[config.mk]
export PLATFORM = asap7
export DESIGN_NAME = seg7_scan_driver_flat
export DESIGN_NICKNAME = d
export VERILOG_FILES = /design/src/rtl/seg7_scan_driver_if.sv /design/src/rtl/seg7_scan_driver.sv /design/src/flat_wrapper.sv
export SDC_FILE = /design/constraint.sdc
export NUM_CORES = 1
export LEC_CHECK = 0
export BUFFER_PORTS_ARGS = -buffer_cell BUFx3_ASAP7_75t_R
export CORE_MARGIN = 1.2
export CORE_UTILIZATION = 47
export CORNER = BC
export CTS_CLUSTER_SIZE = 16
export DETAILED_ROUTE_END_ITERATION = 8
export GPL_ROUTABILITY_DRIVEN = 0
export PLACE_DENSITY = 0.67
export SYNTH_ARGS = -nofsm -noshare
export SYNTH_HDL_FRONTEND = slang
export SYNTH_SLANG_ARGS = --single-unit
[constraint.sdc]
# times in ps, capacitances in fF
create_clock -name clk_100MHz -period 563 [get_ports clk_100MHz]
set_input_delay 0 -clock clk_100MHz [delete_from_list [all_inputs] [get_ports clk_100MHz]]
set_output_delay 0 -clock clk_100MHz [all_outputs]
set_load 1 [all_outputs]
[src/rtl/seg7_scan_driver_if.sv]
// Load-side bundle for the seven-segment scan driver.
// The data source is the master; it receives pending back from the driver.
interface seg7_scan_driver_if #(
   parameter int NUM_DIGITS = 4,
   parameter int BRIGHT_W   = 3
);
   logic [4*NUM_DIGITS-1:0] digits_in;
   logic [NUM_DIGITS-1:0]   dp_in;
   logic [NUM_DIGITS-1:0]   blank_in;
   logic [BRIGHT_W-1:0]     brightness;
   logic                    load;
   logic                    pending;

   modport master (
      output digits_in, dp_in, blank_in, brightness, load,
      input  pending
   );

   modport slave (
      input  digits_in, dp_in, blank_in, brightness, load,
      output pending
   );
endinterface

[src/rtl/seg7_scan_driver.sv]
// Multiplexed seven-segment scanner with ghost-blank gap, PWM brightness and
// frame-synchronous double-buffered loading; all pin outputs registered.
module seg7_scan_driver #(
   parameter int NUM_DIGITS   = 4,
   parameter int SLOT_CYCLES  = 262144,
   parameter int BLANK_CYCLES = 1024,
   parameter int BRIGHT_W     = 3
) (
   input  logic                  clk_100MHz,
   input  logic                  rst_n,
   seg7_scan_driver_if.slave     bus,
   output logic [NUM_DIGITS-1:0] anode_out,
   output logic [6:0]            seg_out,
   output logic                  dp_out,
   output logic                  frame_start
);

   localparam int TICK_W = $clog2(SLOT_CYCLES);
   localparam int IDX_W  = $clog2(NUM_DIGITS);
   localparam int LEN_W  = TICK_W + BRIGHT_W + 2;
   localparam int WIN    = SLOT_CYCLES - BLANK_CYCLES;

   typedef enum logic [1:0] {S_BLANK, S_ON, S_DIM} state_e;

   logic [TICK_W-1:0]       tick_q;
   logic [IDX_W-1:0]        index_q;
   state_e                  state_q, state_d;
   logic [4*NUM_DIGITS-1:0] stg_digits_q, shd_digits_q;
   logic [NUM_DIGITS-1:0]   stg_dp_q, shd_dp_q, stg_blank_q, shd_blank_q;
   logic [BRIGHT_W-1:0]     stg_bright_q, shd_bright_q;
   logic                    pending_q;
   logic [NUM_DIGITS-1:0]   anode_q, anode_d;
   logic [6:0]              seg_q, seg_d, seg_dec;
   logic                    dp_q, dp_d, fs_q, fs_d, lit_d;
   logic [3:0]              digit;
   logic                    tick_wrap, boundary;
   logic [LEN_W-1:0]        on_prod, on_len, on_end;

   assign tick_wrap = (tick_q == TICK_W'(SLOT_CYCLES - 1));
   assign boundary  = tick_wrap && (index_q == '0);

   // Lit window length scales with brightness; all-ones yields the whole post-blank window.
   assign on_prod = LEN_W'(WIN) * (LEN_W'(shd_bright_q) + LEN_W'(1));
   assign on_len  = on_prod >> BRIGHT_W;
   assign on_end  = LEN_W'(BLANK_CYCLES) + on_len;

   always_ff @(posedge clk_100MHz) begin
      if (!rst_n) begin
         tick_q  <= '0;
         index_q <= IDX_W'(NUM_DIGITS - 1);
      end else if (tick_wrap) begin
         tick_q  <= '0;
         index_q <= (index_q == '0) ? IDX_W'(NUM_DIGITS - 1) : index_q - 1'b1;
      end else begin
         tick_q  <= tick_q + 1'b1;
      end
   end

   // Staging absorbs loads; shadow only changes on the last cycle of a frame.
   always_ff @(posedge clk_100MHz) begin
      if (!rst_n) begin
         stg_digits_q <= '0;
         stg_dp_q     <= '0;
         stg_blank_q  <= '0;
         stg_bright_q <= '0;
         shd_digits_q <= '0;
         shd_dp_q     <= '0;
         shd_blank_q  <= '0;
         shd_bright_q <= '0;
         pending_q    <= 1'b0;
      end else if (boundary) begin
         if (bus.load) begin
            stg_digits_q <= bus.digits_in;
            stg_dp_q     <= bus.dp_in;
            stg_blank_q  <= bus.blank_in;
            stg_bright_q <= bus.brightness;
            shd_digits_q <= bus.digits_in;
            shd_dp_q     <= bus.dp_in;
            shd_blank_q  <= bus.blank_in;
            shd_bright_q <= bus.brightness;
         end else begin
            shd_digits_q <= stg_digits_q;
            shd_dp_q     <= stg_dp_q;
            shd_blank_q  <= stg_blank_q;
            shd_bright_q <= stg_bright_q;
         end
         pending_q <= 1'b0;
      end else if (bus.load) begin
         stg_digits_q <= bus.digits_in;
         stg_dp_q     <= bus.dp_in;
         stg_blank_q  <= bus.blank_in;
         stg_bright_q <= bus.brightness;
         pending_q    <= 1'b1;
      end
   end

   assign bus.pending = pending_q;

   always_ff @(posedge clk_100MHz) begin
      if (!rst_n) state_q <= S_BLANK;
      else        state_q <= state_d;
   end

   always_comb begin
      state_d = state_q;
      if (tick_wrap) begin
         state_d = S_BLANK;
      end else begin
         case (state_q)
            S_BLANK: if (tick_q == TICK_W'(BLANK_CYCLES - 1))
                        state_d = (on_len == '0) ? S_DIM : S_ON;
            S_ON:    if ((LEN_W'(tick_q) + LEN_W'(1)) == on_end)
                        state_d = S_DIM;
            default: state_d = state_q;
         endcase
      end
   end

   assign digit = shd_digits_q[{index_q, 2'b00} +: 4];

   always_comb begin
      case (digit)
         4'h0: seg_dec = 7'b0000001;
         4'h1: seg_dec = 7'b1001111;
         4'h2: seg_dec = 7'b0010010;
         4'h3: seg_dec = 7'b0000110;
         4'h4: seg_dec = 7'b1001100;
         4'h5: seg_dec = 7'b0100100;
         4'h6: seg_dec = 7'b0100000;
         4'h7: seg_dec = 7'b0001111;
         4'h8: seg_dec = 7'b0000000;
         4'h9: seg_dec = 7'b0000100;
         4'hA: seg_dec = 7'b0001000;
         4'hB: seg_dec = 7'b1100000;
         4'hC: seg_dec = 7'b0110001;
         4'hD: seg_dec = 7'b1000010;
         4'hE: seg_dec = 7'b0110000;
         default: seg_dec = 7'b0111000;
      endcase
   end

   always_comb begin
      lit_d = (state_q == S_ON) && !shd_blank_q[index_q];
      seg_d = 7'h7F;
      dp_d  = 1'b1;
      if (lit_d) begin
         seg_d = seg_dec;
         dp_d  = ~shd_dp_q[index_q];
      end
      fs_d = (index_q == IDX_W'(NUM_DIGITS - 1)) && (tick_q == '0);
   end

   for (genvar gi = 0; gi < NUM_DIGITS; gi++) begin : g_anode
      assign anode_d[gi] = ~(lit_d && (index_q == IDX_W'(gi)));
   end

   always_ff @(posedge clk_100MHz) begin
      if (!rst_n) begin
         anode_q <= '1;
         seg_q   <= 7'h7F;
         dp_q    <= 1'b1;
         fs_q    <= 1'b0;
      end else begin
         anode_q <= anode_d;
         seg_q   <= seg_d;
         dp_q    <= dp_d;
         fs_q    <= fs_d;
      end
   end

   assign anode_out   = anode_q;
   assign seg_out     = seg_q;
   assign dp_out      = dp_q;
   assign frame_start = fs_q;

endmodule

[src/flat_wrapper.sv]
// flat-port wrapper written by rule: the top's interface ports become plain ports
module seg7_scan_driver_flat 
#(
   parameter int NUM_DIGITS   = 4,
   parameter int SLOT_CYCLES  = 262144,
   parameter int BLANK_CYCLES = 1024,
   parameter int BRIGHT_W     = 3
)
  (clk_100MHz, rst_n, anode_out, seg_out, dp_out, frame_start, bus_digits_in, bus_dp_in, bus_blank_in, bus_brightness, bus_load, bus_pending);
  seg7_scan_driver_if #(.NUM_DIGITS(NUM_DIGITS), .BRIGHT_W(BRIGHT_W)) bus_i ();
  input  logic clk_100MHz;
  input  logic rst_n;
  output logic [NUM_DIGITS-1:0] anode_out;
  output logic [6:0] seg_out;
  output logic dp_out;
  output logic frame_start;
  input wire logic [$bits(bus_i.digits_in)-1:0] bus_digits_in;
  input wire logic [$bits(bus_i.dp_in)-1:0] bus_dp_in;
  input wire logic [$bits(bus_i.blank_in)-1:0] bus_blank_in;
  input wire logic [$bits(bus_i.brightness)-1:0] bus_brightness;
  input wire logic [$bits(bus_i.load)-1:0] bus_load;
  output wire logic [$bits(bus_i.pending)-1:0] bus_pending;
  assign bus_i.digits_in = bus_digits_in;
  assign bus_i.dp_in = bus_dp_in;
  assign bus_i.blank_in = bus_blank_in;
  assign bus_i.brightness = bus_brightness;
  assign bus_i.load = bus_load;
  assign bus_pending = bus_i.pending;
  seg7_scan_driver #(.NUM_DIGITS(NUM_DIGITS), .SLOT_CYCLES(SLOT_CYCLES), .BLANK_CYCLES(BLANK_CYCLES), .BRIGHT_W(BRIGHT_W)) u_core (.clk_100MHz(clk_100MHz), .rst_n(rst_n), .bus(bus_i), .anode_out(anode_out), .seg_out(seg_out), .dp_out(dp_out), .frame_start(frame_start));
endmodule
==> run_results.csv, run 1 <==
group,metric,value,unit
outcome,status,"completed",
min_path,min_path_type,"input port to flop",
synth,synth_compound_area_frac,0.1799,
clock_tree,clk_pin_slew,21,ps
run,drv_cap,0,
synth,yosysMostFrequentCell,"DFFHQNx1",
synth,synth_seq_cells,90,
grt,grt_pass1_vias,4010,
timing,tightest_slew,186.5,ps
timing,finClkSkew,3.392,ps
grt,top_usage_layer,"M2",
synth,synth-simple-area-share,0.2900,
timing,rsz0062_at_grt,"false",
timing,hold_violations,0,
final_layout,fill_cells,653,
route,drt_pass1_iterations,4,
grt,grt_pass1_wl,1762,µm
clock_tree,cts_max_path_buffers,2,
synth,ys_types,31,
die,core,125.5,µm²
grt,grtUsagem2,0.1557,
route,wl_per_cell,1.597,µm
power,power,0.0004297,W
final_layout,nets,600,
synth,synth_warnings,1,
synth,synthesis.area,61.44,µm²
timing,fin_crit,365.7,ps
grt,grt_use_m4,0.01929,
die,initial_core_util,0.4894,
die,num_rows,41,
grt,grt_max_degree,74,
die,fp.dieArea,191.4,µm²
worst_setup_path,setup.worst_path.class,"flop to flop",
power,powerDensity,5974,nW/µm²
synth,synth_top_cell_area_share,0.4271,
synth,synth-seq-area-share,0.4271,
worst_setup_path,cp_max_fo,55,
place,io_buffers,43,
synth,synth_commonest_cells,"DFFHQNx1 (90), NAND2x1 (52), AND2x2 (43), AO21x1 (41), OA211x2 (39)",
clock_tree,cts_sinks,90,
worst_setup_path,worstPathArrival,412,ps
clock_tree,post_cts_resized,0,
grt,gr-usage-m3,0.1337,
timing,fin_crit_sh,0.6495,
timing,setup_viol,0,
power,ir_drop,1.947,mV
clock_tree,tritoncts,"done",
clock_tree,cts_buffers,9,
grt,track_usage,0.06901,
worst_setup_path,crit_path_end_kind,"flop",
synth,synth_comb_area_leader,"simple AND/OR/NAND/NOR gates",
synth,synth_cells,468,
final_layout,area_delta_synth_final,17.06,%
synth,syn-num-nets,498,
clock_tree,cts_htree_levels,3,
die,fp.dieH,13.83,µm
synth,synthFlopType,"DFFHQNx1",
synth,synth.area.top_cells,"DFFHQNx1 (43%), NAND2x1 (7.4%), OA211x2 (7.4%)",
worst_setup_path,crit_path_start_kind,"flop",
die,dieWidth,13.83,µm
route,ant_nets,0,
clock_tree,cts_root_buffer,"BUFx4",
synth,synthXorXnorAreaFrac,0.02349,
synth,async_reset_ff_frac,0,
route,vias,4238,
route,wirelength,1049,µm
route,drt-initial-drc-count,149,
clock_tree,post_cts.repair.setup_buffers,0,
route,route.detailed.drc,0,
synth,synth_fa_ha_area_frac,0.002136,
timing,max_freq,2.735,GHz
synth,syn_avg_cell_area,0.1313,µm²
worst_setup_path,worst_ep_required_time,610,ps
synth,yosys.area.top_type,"DFFHQNx1",
timing,relSlewSlack,0.4171,
final_layout,layout-drive-gt1-share,0.4383,
place,dp_hpwl,673.1,µm
timing,finalMaxSlewViolations,0,
power,p_leak,46.70,nW
final_layout,n_antenna_cell,0,
clock_tree,insertion_delay,48,ps
timing,tns,0,ps
grt,globalRouteOverflowTotal,0,
die,io_pins,44,
route,viasPerCell,6.451,
==> kinds of logic (layout without fill, tap and decap cells) <==
logic type	Yosys count	in the layout
adder cells (fa/ha/maj)	1	1
AO/OA/AOI/OAI	102	102
AND/OR/NAND/NOR	197	197
flip-flops	90	90
buffers and inverters	69	176
XOR/XNOR	9	9
==> routing by layer <==
| layer | wire length (µm) | vias up |
|---|---|---|
| M2 | 446 | 2287 |
| M4 | 54 | 37 |
| M3 | 507 | 134 |
| M5 | 41 | 0 |
| M7 | 0 | - |
| M1 | - | 1780 |
| M6 | 0 | 0 |
==> registers in the layout, indices dropped and copies added, names as in the netlist, 7 cells and up <==
register	cells
u_core.shd_digits_q	16
u_core.tick_q	18
u_core.stg_digits_q	16
u_core.seg_out	7
==> where the power goes <==
part           internal [W]  total (W)  switching (W)
combinational     0.0000267  0.0000432      0.0000165
sequential         0.000245   0.000248     0.00000295
clock             0.0000552   0.000139      0.0000835
total              0.000327   0.000430       0.000103
==> layout by cell type (no fill, tap or decap), drive strengths merged, types with 3 or more instances in the layout <==
cell type and instances:
AND5 3, OA21 4, OA211 39, BUF 138, AO21 41, AND4 7
OR4 7, AND2 43, OR2 14, NOR2 36, AND3 17, DFFHQN 90
OAI21 6, INV 38, AO221 7, XOR2 3, XNOR2 6, OR3 13
NAND2 52
==> area by class of cell <==
cell class | count | area, µm² | area share
Clock buffer | 13 | 1.298 | 0.01804
Clock inverter | 3 | 0.2770 | 0.003852
Inverter | 35 | 1.531 | 0.02129
Multi-Input combinational cell | 309 | 30.44 | 0.4233
Sequential cell | 90 | 26.24 | 0.3649
Tap cell | 82 | 2.391 | 0.03325
Timing Repair Buffer | 125 | 9.739 | 0.1354
==> worst paths after layout <==
| path | start | end | slack (ps) | cells after the start |
|---|---|---|---|---|
| setup / recovery | u_core.tick_q[0] | u_core.bus.pending | 197 | 5 |
| hold / removal | bus_digits_in[15] | u_core.shd_digits_q[15] | 8 | 5 |
| setup reg to reg | u_core.tick_q[0] | u_core.bus.pending | 197 | 5 |
| hold reg to reg | u_core.tick_q[4] | u_core.tick_q[4] | 48 | 2 |
==> timing repair <==
| item | in CTS | in global routing |
|---|---|---|
| hold buffers | 82 | 0 |
| setup endpoints to repair | 0 | 0 |
| hold endpoints to repair | 55 | 0 |
==> stage by stage <==
stage	utilization	std cells	instance area (µm²)	worst slack, ps	hold slack, ps
6_report	0.5729	657	71.92	197.3	7.675
3_5_place_dp	0.5128	559	64.37	209.6	27.67
4_1_cts	0.5729	657	71.92	215.3	5.186
2_1_floorplan	-	468	61.44	304.5	16.30
3_3_place_gp	0.5128	559	64.37	214.4	27.89
5_1_grt	0.5729	657	71.92	190.8	4.888
==> critical path, stage by stage (launching register included) <==
cell and delay [ps]:
DFFHQNx1 53, OR5x1 55, OR3x1 36, OR4x2 52, OR2x2 68, OA211x2 68
Note: power is estimated with default switching activity, not from simulation.
==> run 2: changes to the inputs <==
--- a/config.mk
+++ b/config.mk
@@ -12,7 +12,7 @@
 export CTS_CLUSTER_SIZE = 16
 export DETAILED_ROUTE_END_ITERATION = 8
 export GPL_ROUTABILITY_DRIVEN = 0
-export PLACE_DENSITY = 0.67
+export PLACE_DENSITY = 0.7
 export SYNTH_ARGS = -nofsm -noshare
 export SYNTH_HDL_FRONTEND = slang
 export SYNTH_SLANG_ARGS = --single-unit
==> constraint.sdc (replaced) <==
# times in ps, capacitances in fF
create_clock -name clk_100MHz -period 293 [get_ports clk_100MHz]
set_input_delay 0 -clock clk_100MHz [delete_from_list [all_inputs] [get_ports clk_100MHz]]
set_output_delay 0 -clock clk_100MHz [all_outputs]
set_load 1 [all_outputs]
==> run 2 against run 1 <==
Global-route usage is 0.27 points higher. Critical path depth up 2. Combinational power increased by 110%. Via count is 2.1% higher. Clock-buffer cell count grew 1. Critical endpoint is now u_core.shd_digits_q[5]. Largest cell class unchanged. Largest power group unchanged.
==> run_results.csv, run 2 (synthesis gave the netlist of run 1 again) <==
group,metric,value,unit
outcome,status,"completed",
power,powerDensity,11630,nW/µm²
final_layout,final_common_cell,"BUFx2",
clock_tree,cts_buffers,9,
grt,grt_max_degree,56,
grt,globalRouteOverflowTotal,0,
route,viasPerCell,6.300,
timing,max_freq,3.716,GHz
clock_tree,cts_root_buffer,"BUFx4",
power,p_clk_frac,0.350,
route,vias,4328,
power,p_int,0.0006707,W
die,num_rows,41,
power,p_sw,0.0001985,W
clock_tree,clk_pin_slew,20,ps
route,route.detailed.drc,0,
grt,grt_pass1_wl,1836,µm
worst_setup_path,crit_path_end_kind,"flop",
timing,finalMaxSlewViolations,0,
place,dp_hpwl,714.4,µm
die,core,125.5,µm²
timing,timing.hold.ws,2.202,ps
timing,fin_crit,269.1,ps
clock_tree,cts_max_path_buffers,2,
die,io_pins,44,
worst_setup_path,worst_ep_required_time,333,ps
final_layout,area_delta_synth_final,21.64,%
route,wirelength,1100,µm
power,power,0.0008692,W
final_layout,n_antenna_cell,0,
power,sequentialPowerShare,0.546,
route,wl_per_cell,1.601,µm
route,drt-initial-drc-count,115,
route,wl_m4,70,µm
worst_setup_path,crit_chain,"OR3x1, OR3x1, OR4x2, OR2x2, BUFx6f, NAND2x1, OA211x2",
worst_setup_path,crit_top_cell,"OR3x1",
worst_setup_path,cp_max_fo,18,
die,dieWidth,13.83,µm
min_path,min_path_type,"input port to flop",
route,dr_wl_m3,527,µm
power,ir_drop,3.559,mV
die,initial_core_util,0.4894,
route,wl_m2,462,µm
power,p_leak,50.26,nW
timing,rsz0062_at_grt,"false",
final_layout,nets,630,
worst_setup_path,cpMaxStageDelayCell,"DFFHQNx1",
worst_setup_path,crit_path_start_kind,"flop",
grt,grt_pass1_vias,4143,
worst_setup_path,slowest_delay,50,ps
place,io_buffers,43,
run,drv_cap,0,
final_layout,fin_area,74.74,µm²
worst_setup_path,worstPathArrival,309,ps
timing,setup_viol,0,
timing,fin_crit_sh,0.9185,
place,dp_worst_setup_slack,27.04,ps
timing,relSlewSlack,0.6013,
die,fp.dieH,13.83,µm
clock_tree,tritoncts,"done",
final_layout,largest-register,"u_core.tick_q",
clock_tree,post_cts_resized,0,
clock_tree,insertion_delay,48,ps
timing,tns,0,ps
grt,track_usage,0.07175,
place,post_dp_cell_area,66.00,µm²
route,ant_nets,0,
final_layout,layout-drive-gt1-share,0.4661,
worst_setup_path,setup.worst_path.class,"flop to flop",
timing,hold_violations,0,
clock_tree,cts_sinks,90,
timing,finClkSkew,2.950,ps
final_layout,largest_registers,"u_core.tick_q (18), u_core.shd_digits_q (16), u_core.stg_digits_q (16)",
die,fp.dieArea,191.4,µm²
final_layout,largest_register_ffs,18,
route,drt_pass1_iterations,4,
final_layout,layout_common_cells,"BUFx2 (95), DFFHQNx1 (90), BUFx3 (60)",
timing,tightest_slew,127.6,ps
clock_tree,cts_htree_levels,3,
power,swShare,0.2284,
timing,worst_slack,23.87,ps
power,p_comb_frac,0.103,
## run 2: cell count changes in the layout (fill, tap and decap cells not counted), sizes merged
cell,previous run,this run
BUF,138,169
INV,38,37
## run 2: metal layers
metal | part of all wire | vias up | GRT usage
M1 | - | 1840 | -
M2 | 0.42 | 2278 | 0.1612
M3 | 0.48 | 177 | 0.1406
M4 | 0.064 | 33 | 0.01991
M5 | 0.035 | 0 | 0.02937
M6 | 0 | 0 | 0
M7 | 0 | - | 0
## run 2: timing repair
| item | in CTS | in global routing |
|---|---|---|
| endpoints found under the setup margin | 0 | 0 |
| setup buffers | 0 | 0 |
| endpoints found under the hold margin | 65 | 0 |
| hold buffers | 94 | 0 |
## run 2: layout make-up
class	count	area [µm²]
Clock buffer	14	1.691
Fill cell	631	50.80
Tap cell	82	2.391
Inverter	35	1.531
Sequential cell	90	26.24
Clock inverter	2	0.1895
Multi-Input combinational cell	309	30.44
Timing Repair Buffer	155	12.25
## run 2: per-stage QoR
step | instances | utilization
finish | 687 | 0.5954
global route | 687 | 0.5954
CTS | 687 | 0.5954
detailed placement | 577 | 0.5258
global placement | 577 | 0.5258
floorplan | 468 | -
## run 2: worst paths after layout
path / to / slack [ps] / cells past startpoint / start
hold reg to reg: u_core.state_q[0] / 48 / 2 / u_core.state_q[0]
setup reg to reg: u_core.shd_digits_q[5] / 24 / 7 / u_core.tick_q[11]
hold / removal: u_core.stg_digits_q[6] / 2 / 5 / bus_digits_in[6]
setup / recovery: u_core.shd_digits_q[5] / 24 / 7 / u_core.tick_q[11]
## run 2: worst max-delay path, delay by kind of cell (launching register included)
family	cells	cell delay [ps]
buf+inv	1	27
compound gates	1	20
flops	1	50
simple gates	5	157
## run 2: power by group through the flow
stage,sequential (W),combinational [W],clock [W]
after floorplan,0.000494,0.0000418,0
after global placement,0.000493,0.0000584,0
after detailed placement,0.000493,0.0000586,0
after CTS,0.000475,0.0000891,0.000309
after global routing,0.000475,0.0000940,0.000322
final,0.000475,0.0000899,0.000304
==> run 3: changes to the inputs <==
--- a/config.mk
+++ b/config.mk
@@ -12,7 +12,7 @@
 export CTS_CLUSTER_SIZE = 16
 export DETAILED_ROUTE_END_ITERATION = 8
 export GPL_ROUTABILITY_DRIVEN = 0
-export PLACE_DENSITY = 0.7
+export PLACE_DENSITY = 0.66
 export SYNTH_ARGS = -nofsm -noshare
 export SYNTH_HDL_FRONTEND = slang
 export SYNTH_SLANG_ARGS = --single-unit
==> run 3 against run 2 <==
Clock power barely moved. Total power is 0.37% lower. Highest routed layer unchanged. Setup slack better by 4.8 ps. Clock-buffer cell count is 2 higher. Sequential power about the same. Wire length decreased by 4.0%. Via count decreased by 1.1%. Register-to-register slack better by 5 ps.
==> run_results.csv, run 3 (synthesis gave the netlist of run 1 again) <==
group,metric,value,unit
worst_setup_path,worstPathArrival,311,ps
final_layout,largest_registers,"u_core.tick_q (18), u_core.shd_digits_q (16), u_core.stg_digits_q (16)",
die,io_pins,44,
clock_tree,cts_max_path_buffers,2,
worst_setup_path,crit_path_end_kind,"flop",
final_layout,final_common_cell,"DFFHQNx1",
die,num_rows,41,
final_layout,n_antenna_cell,0,
timing,tns,0,ps
worst_setup_path,r2r_cells,8,
route,vias,4280,
grt,track_usage,0.07081,
timing,fin_crit,264.3,ps
final_layout,largest_register_ffs,18,
clock_tree,cts_root_buffer,"BUFx4",
clock_tree,ctsHoldBuffers,81,
die,fp.dieArea,191.4,µm²
worst_setup_path,rr_startpoint,"u_core.tick_q[6]",
clock_tree,post_cts_resized,0,
power,ir_drop,3.612,mV
final_layout,post-route-util,0.5866,
timing,setup_viol,0,
route,wirelength,1056,µm
route,dr_wl_m3,501,µm
route,route.detailed.drc,0,
timing,finalMaxSlewViolations,0,
route,ant_nets,0,
min_path,min_path_type,"input port to flop",
final_layout,largest-register,"u_core.tick_q",
clock_tree,post_cts.repair.setup_buffers,0,
route,wl_m2,455,µm
final_layout,layout_common_cells,"DFFHQNx1 (90), BUFx2 (83), BUFx3 (55)",
outcome,status,"completed",
die,core,125.5,µm²
route,wl_m4,54,µm
power,p_leak,49.58,nW
timing,max_freq,3.784,GHz
place,dp_hpwl,686.9,µm
worst_setup_path,r2r_end,"u_core.state_q[1]",
worst_setup_path,reg2reg_slack,29,ps
clock_tree,insertion_delay,49,ps
min_path,min_from,"rst_n",
place,io_buffers,43,
route,viasPerCell,6.379,
die,fp.dieH,13.83,µm
timing,finClkSkew,3.362,ps
power,powerDensity,11760,nW/µm²
die,initial_core_util,0.4894,
final_layout,fill_cells,669,
min_path,hold_path_end,"u_core.tick_q[14]",
grt,grt_max_degree,74,
final_layout,layout-drive-gt1-share,0.4516,
final_layout,area_delta_synth_final,19.86,%
worst_setup_path,crit_path_start_kind,"flop",
final_layout,nets,614,
timing,fin_crit_sh,0.9020,
clock_tree,cts_sinks,90,
timing,rsz0062_at_grt,"false",
min_path,min_path_cells,3,
worst_setup_path,cp_max_fo,7,
worst_setup_path,setup.worst_path.class,"flop to flop",
route,drt_pass1_iterations,3,
die,dieWidth,13.83,µm
clock_tree,cts_buffers,9,
route,drt-initial-drc-count,139,
worst_setup_path,worst_ep_required_time,340,ps
clock_tree,tritoncts,"done",
run,drv_cap,0,
route,wl_per_cell,1.574,µm
grt,globalRouteOverflowTotal,0,
timing,hold_violations,0,
grt,grt_pass1_vias,4202,
timing,relSlewSlack,0.4658,
clock_tree,cts_htree_levels,3,
grt,grt_pass1_wl,1810,µm
timing,tightest_slew,170.9,ps
clock_tree,clk_pin_slew,20,ps
[run 3: cell types whose count changed in the layout (fill, tap and decap cells not counted)]
cell	before	now
BUFx4f	2	3
INVx6	1	0
BUFx6f	1	3
BUFx2	95	83
BUFx3	60	55
INVx3	1	0
[run 3: metrics by stage]
step	std cells	total power [W]	setup slack (ps)	hold WS, ps	area (µm²)
5_1_grt	671	0.0008858	21.19	0.4070	73.64
4_1_cts	671	0.0008691	29.18	0.2876	73.64
6_report	671	0.0008660	28.70	0.5219	73.64
2_1_floorplan	468	0.0005357	34.52	16.30	61.44
3_3_place_gp	574	0.0005500	29.49	27.69	65.86
3_5_place_dp	574	0.0005503	25.33	27.80	65.86
[run 3: critical path, stage by stage (launching register included)]
cell	delay (ps)
DFFHQNx1	49
OR4x1	39
OR3x1	32
OR4x2	36
BUFx3	19
XOR2x2	26
NOR3x1	7
OA211x2	31
AO32x1	22
[run 3: where the power goes]
part	switching, W	internal [W]	total [W]
registers	0.00000521	0.000471	0.000476
logic	0.0000324	0.0000517	0.0000841
clock network	0.000154	0.000152	0.000306
[run 3: per-layer routing]
layer,share of wire,track usage
M3,0.47,0.1356
M2,0.43,0.1586
M5,0.042,0.03323
M7,0,0
M4,0.051,0.02032
M6,0,0
[run 3: worst max-delay path by stage]
stage / from / end / slack [ps] / cells past startpoint
after global routing: u_core.tick_q[6] / u_core.state_q[0] / 21 / 8
after floorplan: u_core.tick_q[0] / u_core.shd_digits_q[2] / 35 / 9
after detailed placement: u_core.tick_q[6] / u_core.state_q[1] / 25 / 8
final: u_core.tick_q[6] / u_core.state_q[1] / 29 / 8
after global placement: u_core.tick_q[6] / u_core.state_q[1] / 29 / 8
after CTS: u_core.tick_q[6] / u_core.state_q[0] / 29 / 8
[run 3: cell type report]
type	count	area (µm²)	share of cell area
multi-input cells	309	30.44	0.4134
flip-flops and latches	90	26.24	0.3564
repair buffers	139	11.15	0.1515
well taps	82	2.391	0.03247
clock buffers	16	1.881	0.02554
inverters	35	1.531	0.02079
